<file path="src/rtl/pwm_multi.sv">
// Multi-channel PWM generator: a shared counter compared against per-channel
// duty values, with double-buffered period/mode/duty that switch only at a
// period boundary (or immediately while disabled).
module pwm_multi #(
    parameter int          WIDTH          = 16,
    parameter int          CHANNELS       = 2,
    parameter int unsigned PERIOD_DEFAULT = 12000
) (
    input  logic                      clk,
    input  logic                      reset,
    input  logic                      enable,
    input  logic                      load,
    input  logic [WIDTH-1:0]          period,
    input  logic                      mode,
    input  logic [CHANNELS*WIDTH-1:0] duty,
    input  logic [CHANNELS-1:0]       invert,
    output logic [CHANNELS-1:0]       pwmout,
    output logic                      cycle_start,
    output logic [7:0]                status
);

    localparam logic [WIDTH-1:0] ONE       = WIDTH'(1);
    localparam int               STATUS_CH = (CHANNELS < 4) ? CHANNELS : 4;

    // Shadow set (written by load) and active set (used by the compare).
    logic [WIDTH-1:0]          period_s, period_a;
    logic                      mode_s, mode_a;
    logic [CHANNELS*WIDTH-1:0] duty_s, duty_a;
    logic                      pending;

    logic [WIDTH-1:0]          cnt, cnt_next;
    logic                      dir, dir_next;      // 0 = counting up
    logic [WIDTH-1:0]          period_eff;
    logic                      boundary;
    logic                      transfer;
    logic [CHANNELS-1:0]       pwm_next;
    logic [7:0]                status_next;

    // Center mode treats a zero period as one so the counter still turns around.
    assign period_eff = (period_a == '0) ? ONE : period_a;
    assign boundary   = mode_a ? ((cnt == '0) && dir) : (cnt == period_a);
    assign transfer   = pending && (!enable || boundary);

    // Next counter value and direction for edge/center counting.
    always_comb begin
        // NOTE: every output of a combinational block gets a default first, so no path leaves it unassigned and no latch is inferred.
        cnt_next = cnt;
        dir_next = dir;
        if (!enable || boundary) begin
            cnt_next = '0;
            dir_next = 1'b0;
        end else if (!mode_a) begin
            cnt_next = cnt + ONE;
        end else if (!dir) begin
            // The top value is held for a second cycle while the direction flips.
            if (cnt == period_eff - ONE) begin
                dir_next = 1'b1;
            end else begin
                cnt_next = cnt + ONE;
            end
        end else begin
            cnt_next = cnt - ONE;
        end
    end

    // Per-channel compare; disabled channels sit at their inactive level.
    always_comb begin
        pwm_next = '0;
        for (int i = 0; i < CHANNELS; i++) begin
            pwm_next[i] = (enable && (cnt < duty_a[i*WIDTH +: WIDTH])) ^ invert[i];
        end
    end

    // Status word captured in the same stage as pwmout.
    always_comb begin
        status_next    = '0;
        status_next[0] = enable;
        status_next[1] = dir;
        status_next[2] = pending;
        status_next[3] = mode_a;
        for (int k = 0; k < STATUS_CH; k++) begin
            status_next[4+k] = pwm_next[k];
        end
    end

    // Shadow capture, shadow-to-active transfer and the pending flag.
    always_ff @(posedge clk) begin
        if (reset) begin
            // NOTE: the configuration registers are explicitly reset because the counter and compare depend on them from the first enabled cycle.
            period_s <= WIDTH'(PERIOD_DEFAULT);
            period_a <= WIDTH'(PERIOD_DEFAULT);
            mode_s   <= 1'b0;
            mode_a   <= 1'b0;
            duty_s   <= '0;
            duty_a   <= '0;
            pending  <= 1'b0;
        end else begin
            // NOTE: non-blocking assignments make the transfer read the shadow values from before this cycle's load.
            if (load) begin
                period_s <= period;
                mode_s   <= mode;
                duty_s   <= duty;
            end
            if (transfer) begin
                period_a <= period_s;
                mode_a   <= mode_s;
                duty_a   <= duty_s;
            end
            if (load) begin
                pending <= 1'b1;
            end else if (transfer) begin
                pending <= 1'b0;
            end
        end
    end

    // Counter, direction and the registered outputs.
    always_ff @(posedge clk) begin
        if (reset) begin
            cnt         <= '0;
            dir         <= 1'b0;
            pwmout      <= '0;
            cycle_start <= 1'b0;
            status      <= '0;
        end else begin
            cnt         <= cnt_next;
            dir         <= dir_next;
            pwmout      <= pwm_next;
            cycle_start <= enable && boundary;
            status      <= status_next;
        end
    end

endmodule

</file>
<file path="config.mk">
export PLATFORM = ihp-sg13g2
export DESIGN_NAME = pwm_multi
export DESIGN_NICKNAME = d
export VERILOG_FILES = /design/src/rtl/pwm_multi.sv
export SDC_FILE = /design/constraint.sdc
export NUM_CORES = 1
export LEC_CHECK = 0
export BUFFER_PORTS_ARGS = -buffer_cell sg13g2_buf_2
export CAP_MARGIN = 20
export CORE_ASPECT_RATIO = 0.75
export CORE_MARGIN = 20
export CORE_UTILIZATION = 55
export CTS_CLUSTER_DIAMETER = 100
export CTS_CLUSTER_SIZE = 7
export DETAILED_ROUTE_END_ITERATION = 10
export PLACE_DENSITY = 0.76
export SYNTH_ARGS = -nofsm -noshare
export SYNTH_HDL_FRONTEND = slang
export SYNTH_SLANG_ARGS = --single-unit
</file>
<file path="constraint.sdc">
create_clock -name clk -period 3.5 [get_ports clk]
set_input_delay 0.35 -clock clk [delete_from_list [all_inputs] [get_ports clk]]
set_output_delay 0.35 -clock clk [all_outputs]
set_load 0.005 [all_outputs]
</file>
# Word-level counts from Yosys, hierarchy flattened
# Cells that the tools add are included.
# totals
reg_bits	127
in_bits	55
output_inout_bits	11
word_cells	43
# classes
n_addsub	3
n_lt_le_gt_ge	2
eq_ne	3
mux	9
bitwise	2
n_reduce_logical	11
# op_table
operator	count
$mux 16	4
$eq 16x16->1	2
$logic_not 16->1	2
$lt 16x16->1	2
$sub 16x1->16 const B	2
$add 16x1->16 const B	1
$logic_and 1x1->1	5
$mux 1	5
$ne 3x3->1 const B	1
$reduce_bool 2->1	1
$reduce_or 2->1	1
$xor 1x1->1	2
$logic_not 1->1	1
$logic_or 1x1->1	1

# Logic depth before layout (Yosys ltp)
# Gate-level depths: netlist (run 1).
# depth
depth_word	7
depth_mapped	13
mapped_depth_nobuf	9

# Least setup slack after synthesis (run 1)
# No wires, ideal clock.
# synth_path
path_kind	reg2reg
start	register period_a[2]
end	register cnt[15]
setup_ns	0.121
t_arrival_ns	1.881
t_required_ns	3.379
path_slack_ns	1.498
path_stages_with_launch	13
synth_period_minus_slack_ns	2.002
cell_sequence	dfrbpq_1 > buf_8 > or3_1 > buf_4 > or4_1 > nor3_2 > and4_1 > nor3_1 > or4_1 > nor4_2 > buf_8 > nor4_1 > or3_1
# synth_via
elab_chain_len	5
word_cells_on_any_way	9
classes_between	add/sub: 1; eq/ne: 3; mux: 2; reduce/logical: 3
# synth_lines
item	line	source
from (decl)	26	logic [WIDTH-1:0] period_s, period_a;
from (signal assigned)	91	period_a <= WIDTH'(PERIOD_DEFAULT);
from (signal assigned)	105	period_a <= period_s;
$logic_not 16->1	40	assign period_eff = (period_a == '0) ? ONE : period_a;
$mux 16	40	
$sub 16x1->16	56	if (cnt == period_eff - ONE) begin
$eq 16x16->1	56	
$ne 3x3->1 (no source line)	-	
to (signal assigned)	126	cnt <= cnt_next;
to (decl)	31	logic [WIDTH-1:0] cnt, cnt_next;
# Parallel ways exist; a longest one is shown, timed or not.
# A chain may end at the register's enable or synchronous reset.

# Worst setup path in the final report (run 1)
# layout_path
start	register period_a[9]
end	register cnt[9]
# Same word-level chain as after synthesis.

==> results.yml, run 1 <==
run_status:
  status: "complete, but fails checks"
  violations: "fanout limit"
floorplanning:
  dieArea_mm2: 0.03763
  tap_cells: 0
  die_h_um: 173.1
  fp.dieW_um: 217.4
  design.core.area_mm2: 0.02276
  rows: 34
  ioPinCount: 66
  start_util_pct: 57.04
logic_synthesis:
  synth_top_area_share_pct: 46.41
  yosysUniqueCellTypes: 34
  yosysSeqAreaShare_pct: 46.41
  yosys_register_bits: 123
  postSynthCellCount: 879
  avgSynthCellArea_um2: 14.77
  syn_area_mm2: 0.01298
  synth.top_cells.by_area: "dfrbpq_1 (46%), nand2_1 (9.1%), a21oi_1 (7.5%)"
  yosysWarnings: 1
  synth_area_leader_cell: "dfrbpq_1"
global_route:
  antenna_found_initial: 0
  grt_pass1_vias: 6694
  grt_pass1_wl_um: 40760
  grt_max_degree: 17
  grt_usage_pct: 9.001
  grt-ovfl-total: 0
clock_tree:
  cts_tree: "done"
  hold_buffers: 0
  cts_resized: 0
  numCtsBuffers: 49
  clkSlewWorstSetupHoldPaths_ns: 0.02
  clk_path_buf_depth: 3
  h-tree-depth: 5
  clk_latency_ns: 0.36
  postCtsSetupRepairBufs: 0
  root_buffer: "buf_8"
  clkSinkCount: 123
route:
  dr.pass1.iters: 4
  top_layer: "Metal4"
  ant_nets: 0
  wirelength_um: 25550
  dr_wl_metal3_um: 12020
  drc_errors: 0
  drtIter0Drc: 328
  wire_per_inst_um: 22.87
  avgViaCountPerCell: 5.862
  dr_wl_metal4_um: 928
  route.vias.total: 6548
  metal2_length_um: 12600
flow_run:
  drv_cap: 0
finish:
  final_cell_mix: "nand2_1 (163), dfrbpq_1 (123), tiehi (123), a21oi_1 (107), buf_1 (83)"
  area_delta_synth_final_pct: 21.97
  layout_commonest_cell: "nand2_1"
  nNetsFinal: 1169
  fillCellCount: 1115
  seq_area_mm2: 0.006026
  design_area_mm2: 0.01584
  drive_above_1_share_pct: 10.47
  multiInputGateArea_mm2: 0.006040
  antenna_cells: 0
  layout.cells.non_filler: 1117
timing:
  maxSlewViolCount: 0
  drv_fanout: 1
  max_clock_freq_mhz: 394.5
  hold_slack_ns: 0.1518
  final-setup-viol-count: 0
  tns_ns: 0
  period_share_pct: 72.42
  finClkSkew_ns: 0.01169
  slew_headroom_pct: 84.06
  hold_viol_final: 0
  post-route-min-period_ns: 2.535
  grt_setup_unrepaired: "no"
  worst_pin_slew_ns: 0.3997
worst_setup_path:
  r2r-start: "period_a[9]"
  critPathCapture: "cnt[9]"
  critPathKind: "register to register"
  reg2reg_depth: 11
  r2r-end: "cnt[9]"
  required_ns: 3.72
  regToRegSetupSlack_ns: 0.97
  critPathCaptureType: "register"
  startpoint: "period_a[9]"
  critical_path_arrival_ns: 2.76
  setup.worst_path.start_class: "register"
  crit_fanout: 8
pwr:
  power_density_mw_per_mm2: 254.7
  p_leak_nw: 523.1
  peakVddDrop_mv: 4.593
placed_design:
  io_buffers: 63
  hpwl_um: 19710
  dp_cells: 1063
  placed_area_mm2: 0.01430
  gp_congestion: 0.5035
min_path:
  worstHoldPathCells: 2
  min_path_type: "primary input to register"
==> layer usage <==
metal | track usage [%] | up-vias
Metal4 | 0.08122 | 0
Metal1 | - | 3464
Metal2 | 20.98 | 2942
Metal3 | 15.51 | 142
Metal5 | 0 | -
==> state kept, by name, indices dropped and copies added, names as in the netlist <==
name	flops
mode_s	1
period_a	16
cycle_start	1
duty_a	32
duty_s	32
pwmout	2
cnt	16
period_s	16
mode_a	1
status	4
pending	1
dir	1
==> Yosys cell counts <==
library cell  number
nand3_1           47
tiehi              1
a21o_1             2
o21ai_1           26
buf_1             63
and4_1             3
nand4_1           45
a21oi_2            1
tielo              1
and2_1             7
inv_1             29
nor4_2             3
buf_2             14
or2_1              9
nor4_1            13
nor2b_1           16
and3_1             4
nand3b_1           4
dfrbpq_1         123
mux2_1             3
buf_4              3
nor2_1            19
or4_1             27
xor2_1             9
nor3_2             1
nor3_1            22
a22oi_1            4
a21oi_1          107
nand2b_1          79
buf_8              5
xnor2_1            9
nand2_1          163
a221oi_1           8
or3_1              9
==> metrics by stage <==
stage                     setup WS, ns  total power [mW]  util, %
after floorplan                  1.498             2.095        -
after CTS                        1.021             4.050    69.57
after detailed placement         1.057             2.153    62.84
after global routing            0.7721             4.148    69.57
final                           0.9653             4.033    69.57
after global placement           1.144             2.149    62.84
==> how the worst min path moves through the flow <==
| stage | from | slack, ns | to |
|---|---|---|---|
| after floorplan | duty_s[0] | 0.27 | duty_a[0] |
| after global placement | duty_s[30] | 0.28 | duty_a[30] |
| after detailed placement | duty_s[31] | 0.29 | duty_a[31] |
| after CTS | reset | 0.14 | period_a[12] |
| after global routing | duty[5] | 0.13 | duty_s[5] |
| final | reset | 0.15 | period_a[12] |
==> area by class of cell <==
type,count,area share (%)
inverters,29,0.9968
tie cells,125,5.729
multi-input cells,640,38.14
clock buffers,49,9.498
flip-flops and latches,123,38.05
clock inverters,5,0.1719
repair buffers,146,7.413
==> worst max-delay path: stages (launching register included) <==
cell and delay (ns):
dfrbpq_1 0.24, nor3_1 0.21, nand3_1 0.28, o21ai_1 0.35
o21ai_1 0.11, nand4_1 0.06, nand3_1 0.12, nor4_2 0.36
buf_1 0.23, buf_1 0.20, or4_1 0.13, nand4_1 0.10
==> report_power, final <==
| part | switching, mW | internal [mW] | total (mW) |
|---|---|---|---|
| registers | 0.0218 | 1.95 | 1.97 |
| clock network | 0.534 | 1.36 | 1.89 |
| logic | 0.103 | 0.0708 | 0.173 |
| total | 0.659 | 3.37 | 4.03 |
==> cells by family (layout without fill, tap and decap cells) <==
logic type	Yosys count	after routing	share of synthesized area, %
AOI/OAI and AO/OA	148	148	10.83
and+or+nand+nor	471	471	33.26
buffers and inverters	114	229	6.959
xor gates and xnor gates	18	18	2.012
muxes	3	3	0.4192
DFF	123	123	46.41
other	2	125	0.1118
(Power assumes the default switching activity.)
==> run 2, diff against run 1 <==
CORE_UTILIZATION = 54   (was 55)
PLACE_DENSITY = 0.78   (was 0.76)
clock period = 2.1 ns   (was 3.5 ns; I/O delays follow)
==> results.yml, run 2 (synthesis gave the netlist of run 1 again) <==
clock_tree:
  clk_latency_ns: 0.37
  h-tree-depth: 5
  clkSinkCount: 123
  clkSlewWorstSetupHoldPaths_ns: 0.02
  cts_tree: "done"
  numCtsBuffers: 49
  clk_path_buf_depth: 3
  root_buffer: "buf_8"
global_route:
  grt_util_metal4_pct: 0.1264
  globalRoutemetal2Util_pct: 22.23
  grt_usage_pct: 9.374
  grt_pass1_wl_um: 42790
  antenna_found_initial: 0
  grt_max_degree: 17
  grt_use_metal3_pct: 15.82
  grt_pass1_vias: 6914
  grt-ovfl-total: 0
  busiest_layer: "Metal2"
route:
  wirelength_um: 26960
  wire_per_inst_um: 23.22
  drtIter0Drc: 268
  drc_errors: 0
  dr.pass1.iters: 5
  route.vias.total: 6838
  avgViaCountPerCell: 5.890
  ant_nets: 0
finish:
  final_cell_mix: "nand2_1 (163), dfrbpq_1 (123), tiehi (123), a21oi_1 (107), buf_1 (94)"
  nNetsFinal: 1213
  layout_commonest_cell: "nand2_1"
  area_delta_synth_final_pct: 25.92
  design_area_mm2: 0.01635
  antenna_cells: 0
  top_regs: "duty_a x32, duty_s x32"
  drive_above_1_share_pct: 12.32
  fin_util_pct: 71.24
pwr:
  power_density_mw_per_mm2: 413.9
  peakVddDrop_mv: 10.29
  p_leak_nw: 513.3
  power_mw: 6.767
floorplanning:
  rows: 34
  tap_cells: 0
  fp.dieW_um: 219.1
  design.core.area_mm2: 0.02295
  dieArea_mm2: 0.03818
  ioPinCount: 66
  die_h_um: 174.3
  start_util_pct: 56.58
run_status:
  status: "complete, but fails checks"
  violations: "fanout limit"
timing:
  finClkSkew_ns: 0.01155
  post-route-min-period_ns: 2.021
  max_clock_freq_mhz: 494.8
  worst_pin_slew_ns: 0.2817
  slew_headroom_pct: 88.77
  final-setup-viol-count: 0
  hold_viol_final: 0
  period_share_pct: 96.23
  drv_fanout: 1
  maxSlewViolCount: 0
  hold_slack_ns: 0.02139
worst_setup_path:
  reg2reg_depth: 11
  critical_path_arrival_ns: 2.26
  required_ns: 2.34
  setup.worst_path.start_class: "register"
  critPathCaptureType: "register"
  critPathKind: "register to register"
  r2r-end: "cnt[11]"
  crit_fanout: 8
  regToRegSetupSlack_ns: 0.08
  r2r-start: "period_a[3]"
min_path:
  worstHoldPathCells: 3
  hold_end: "duty_s[22]"
  hold_start: "duty[22]"
  min_path_type: "primary input to register"
placed_design:
  placed_area_mm2: 0.01455
  hpwl_um: 20270
  io_buffers: 63
  gp_congestion: 0.5057
flow_run:
  drv_cap: 0
-- run 2: through the flow --
step           setup TNS, ns  setup slack [ns]  std cells
2_1_floorplan              0           0.09827       1002
3_3_place_gp               0            0.1449       1087
3_5_place_dp               0           0.06215       1087
4_1_cts                    0           0.01834       1151
5_1_grt              -0.4441          -0.03907       1161
6_report                   0           0.07907       1161
-- run 2: report_power, final --
part           switching, mW  internal (mW)
sequential            0.0334           3.25
clock                  0.908           2.26
combinational          0.182          0.138
-- run 2: layout make-up --
type | instances | area [um2]
Timing Repair Buffer | 190 | 1671
Multi-Input combinational cell | 640 | 6056
Fill cell | 1097 | 6599
Inverter | 29 | 157.9
Tie cell | 125 | 907.2
Clock buffer | 49 | 1504
Clock inverter | 5 | 27.22
Sequential cell | 123 | 6026
-- run 2: layer usage --
layer,wire length (um),part of all wire (%),vias to the layer above
Metal1,-,-,3558
Metal2,13630,51,3041
Metal3,12130,45,230
Metal4,1133,4.2,9
Metal5,70,0.26,-
-- run 2: worst max path at each step --
stage               depth (start not counted)    startpoint  slack, ns      endpoint
finish                                     11   period_a[3]       0.08       cnt[11]
floorplan                                  12   period_a[2]        0.1       cnt[15]
global route                               12        mode_a      -0.04  period_a[11]
CTS                                        11  period_a[11]       0.02       cnt[15]
detailed placement                         11  period_a[11]       0.06       cnt[15]
global placement                           11        mode_a       0.14   period_a[5]
-- run 2: worst max-delay path, cell delays in order (launching register included) --
cell and delay [ns]:
dfrbpq_1 0.21, or3_1 0.17, or4_1 0.26, nor3_2 0.15, and4_1 0.18, nor3_1 0.05
or4_1 0.22, nor4_2 0.17, buf_1 0.14, buf_2 0.13, nand4_1 0.14, nand4_1 0.08
-- run 2: timing repair --
| item | CTS | global route |
|---|---|---|
| hold buffers | 10 | 0 |
| setup endpoints to repair | 0 | 39 |
| setup buffers | 0 | 10 |
| endpoints found under the hold margin | 10 | 0 |
| gates resized for setup | 0 | 5 |
==> run 3, diff against run 2 <==
PLACE_DENSITY = 0.83   (was 0.78)
==> results.yml, run 3 (synthesis gave the netlist of run 1 again) <==
run_status:
  status: "complete, but fails checks"
  violations: "fanout limit"
clock_tree:
  clkSinkCount: 123
  clk_path_buf_depth: 3
  clk_latency_ns: 0.37
  cts_tree: "done"
  clkSlewWorstSetupHoldPaths_ns: 0.02
  h-tree-depth: 5
  root_buffer: "buf_8"
  numCtsBuffers: 49
finish:
  layout_commonest_cell: "nand2_1"
  nNetsFinal: 1210
  top_regs: "duty_a x32, duty_s x32"
  final_cell_mix: "nand2_1 (163), dfrbpq_1 (123), tiehi (123), a21oi_1 (107), buf_1 (94)"
  area_delta_synth_final_pct: 25.82
  drive_above_1_share_pct: 11.74
  antenna_cells: 0
placed_design:
  hpwl_um: 19930
  dp_slack_ns: 0.1112
  io_buffers: 63
  gp_congestion: 0.5053
route:
  drtIter0Drc: 317
  ant_nets: 0
  dr.pass1.iters: 5
  avgViaCountPerCell: 5.913
  metal2_length_um: 13920
  dr_wl_metal3_um: 11860
  drc_errors: 0
  top_layer: "Metal5"
  wirelength_um: 26890
  dr_wl_metal4_um: 1093
  route.vias.total: 6847
  wire_per_inst_um: 23.22
timing:
  final-setup-viol-count: 0
  grt_setup_unrepaired: "no"
  setup_slack_ns: 0.06805
  hold_viol_final: 0
  drv_fanout: 1
  tns_ns: 0
  finClkSkew_ns: 0.01294
  slew_headroom_pct: 84.99
  max_clock_freq_mhz: 492.1
  post-route-min-period_ns: 2.032
  worst_pin_slew_ns: 0.3764
  period_share_pct: 96.76
  maxSlewViolCount: 0
pwr:
  p_int_mw: 5.644
  peakVddDrop_mv: 7.440
  power_switching_mw: 1.115
  p_leak_nw: 522.7
  p_sw_share_pct: 16.49
  p_seq_share_pct: 48.5
  power_density_mw_per_mm2: 413.7
  combPwrFrac_pct: 4.8
  clkPwrFrac_pct: 46.7
worst_setup_path:
  reg2reg_depth: 11
  crit_family: "simple AND/OR/NAND/NOR gates"
  setup.worst_path.start_class: "register"
  required_ns: 2.34
  max_stage_delay_ns: 0.26
  r2r-end: "cnt[13]"
  critPathKind: "register to register"
  crit_path_top_delay_cell: "nand3_1"
  critPathBufInv: 2
  path_depth: 11
  crit_fanout: 7
  critical_path_arrival_ns: 2.27
  regToRegSetupSlack_ns: 0.07
  startpoint: "period_a[11]"
  cp_cell_sequence: "nor3_1 > nand3_1 > nand3_1 > a21oi_1 > or4_1 > or4_1 > nor4_2 > buf_2 > buf_8 > nand4_1 > nand4_1"
  critPathCaptureType: "register"
  r2r-start: "period_a[11]"
  critPathCapture: "cnt[13]"
flow_run:
  drv_cap: 0
global_route:
  grt_max_degree: 17
  grt_usage_pct: 9.225
  grt_pass1_vias: 6772
  grt-ovfl-total: 0
  grt_pass1_wl_um: 42180
  antenna_found_initial: 0
floorplanning:
  dieArea_mm2: 0.03818
  fp.dieW_um: 219.1
  ioPinCount: 66
  rows: 34
  die_h_um: 174.3
  tap_cells: 0
  start_util_pct: 56.58
  design.core.area_mm2: 0.02295
min_path:
  min_path_type: "primary input to register"
-- run 3: cell types whose count changed in the layout (fill, tap and decap cells not counted) --
cell,change
buf_2,-5
buf_4,-1
buf_8,+2
dlygate4sd3_1,+1
nor3_1,+2
nor3_2,-2
or2_1,+1
or2_2,-1
-- run 3: metal layers --
metal   GRT usage, %  vias up
Metal5             0        -
Metal4        0.1149        6
Metal3         15.25      212
Metal2         22.30     3081
Metal1             -     3548
-- run 3: worst min path at each step --
stage                   to       start  cells past startpoint
4_1_cts          duty_s[3]     duty[3]                      3
3_3_place_gp     duty_a[1]   duty_s[1]                      2
6_report        duty_s[30]    duty[30]                      3
5_1_grt        period_s[2]   period[2]                      3
3_5_place_dp    duty_a[27]  duty_s[27]                      2
2_1_floorplan    duty_a[0]   duty_s[0]                      2
-- run 3: cell type report --
class | count | area [um2]
clock buffer | 49 | 1504
clock inverter | 5 | 27.22
fill | 1037 | 6612
inverter | 29 | 157.9
multi-input combinational | 640 | 6040
sequential | 123 | 6026
tie | 125 | 907.2
timing repair buffer | 187 | 1675
-- run 3: timing repair --
item                                   in CTS  in global routing
gates resized for setup                     0                  1
setup buffers                               0                  4
endpoints found under the hold margin       1                  9
hold buffers                                1                 10
setup endpoints to repair                   0                 17
-- run 3: worst register-to-register path: stages (launching register included) --
cell	delay, ns
dfrbpq_1	0.21
nor3_1	0.25
nand3_1	0.26
nand3_1	0.10
a21oi_1	0.09
or4_1	0.21
or4_1	0.18
nor4_2	0.17
buf_2	0.17
buf_8	0.10
nand4_1	0.11
nand4_1	0.07
-- run 3: power groups by stage --
stage	registers (mW)	clock network (mW)	logic [mW]
6_report	3.28	3.16	0.322
5_1_grt	3.28	3.29	0.358
4_1_cts	3.28	3.17	0.301
3_5_place_dp	3.30	0	0.296
3_3_place_gp	3.30	0	0.289
2_1_floorplan	3.29	0	0.204
-- run 3: through the flow --
| step | util (%) | power [mW] | instances | cell area (um2) | hold WS, ns |
|---|---|---|---|---|---|
| after floorplan | - | 3.492 | 1002 | 13880 | 0.2734 |
| after global placement | 63.59 | 3.588 | 1089 | 14590 | 0.2801 |
| after detailed placement | 63.59 | 3.597 | 1089 | 14590 | 0.2826 |
| after CTS | 70.34 | 6.746 | 1144 | 16140 | 0.00008107 |
| after global routing | 71.19 | 6.929 | 1158 | 16340 | 0.0007972 |
| final | 71.19 | 6.759 | 1158 | 16340 | 0.02120 |
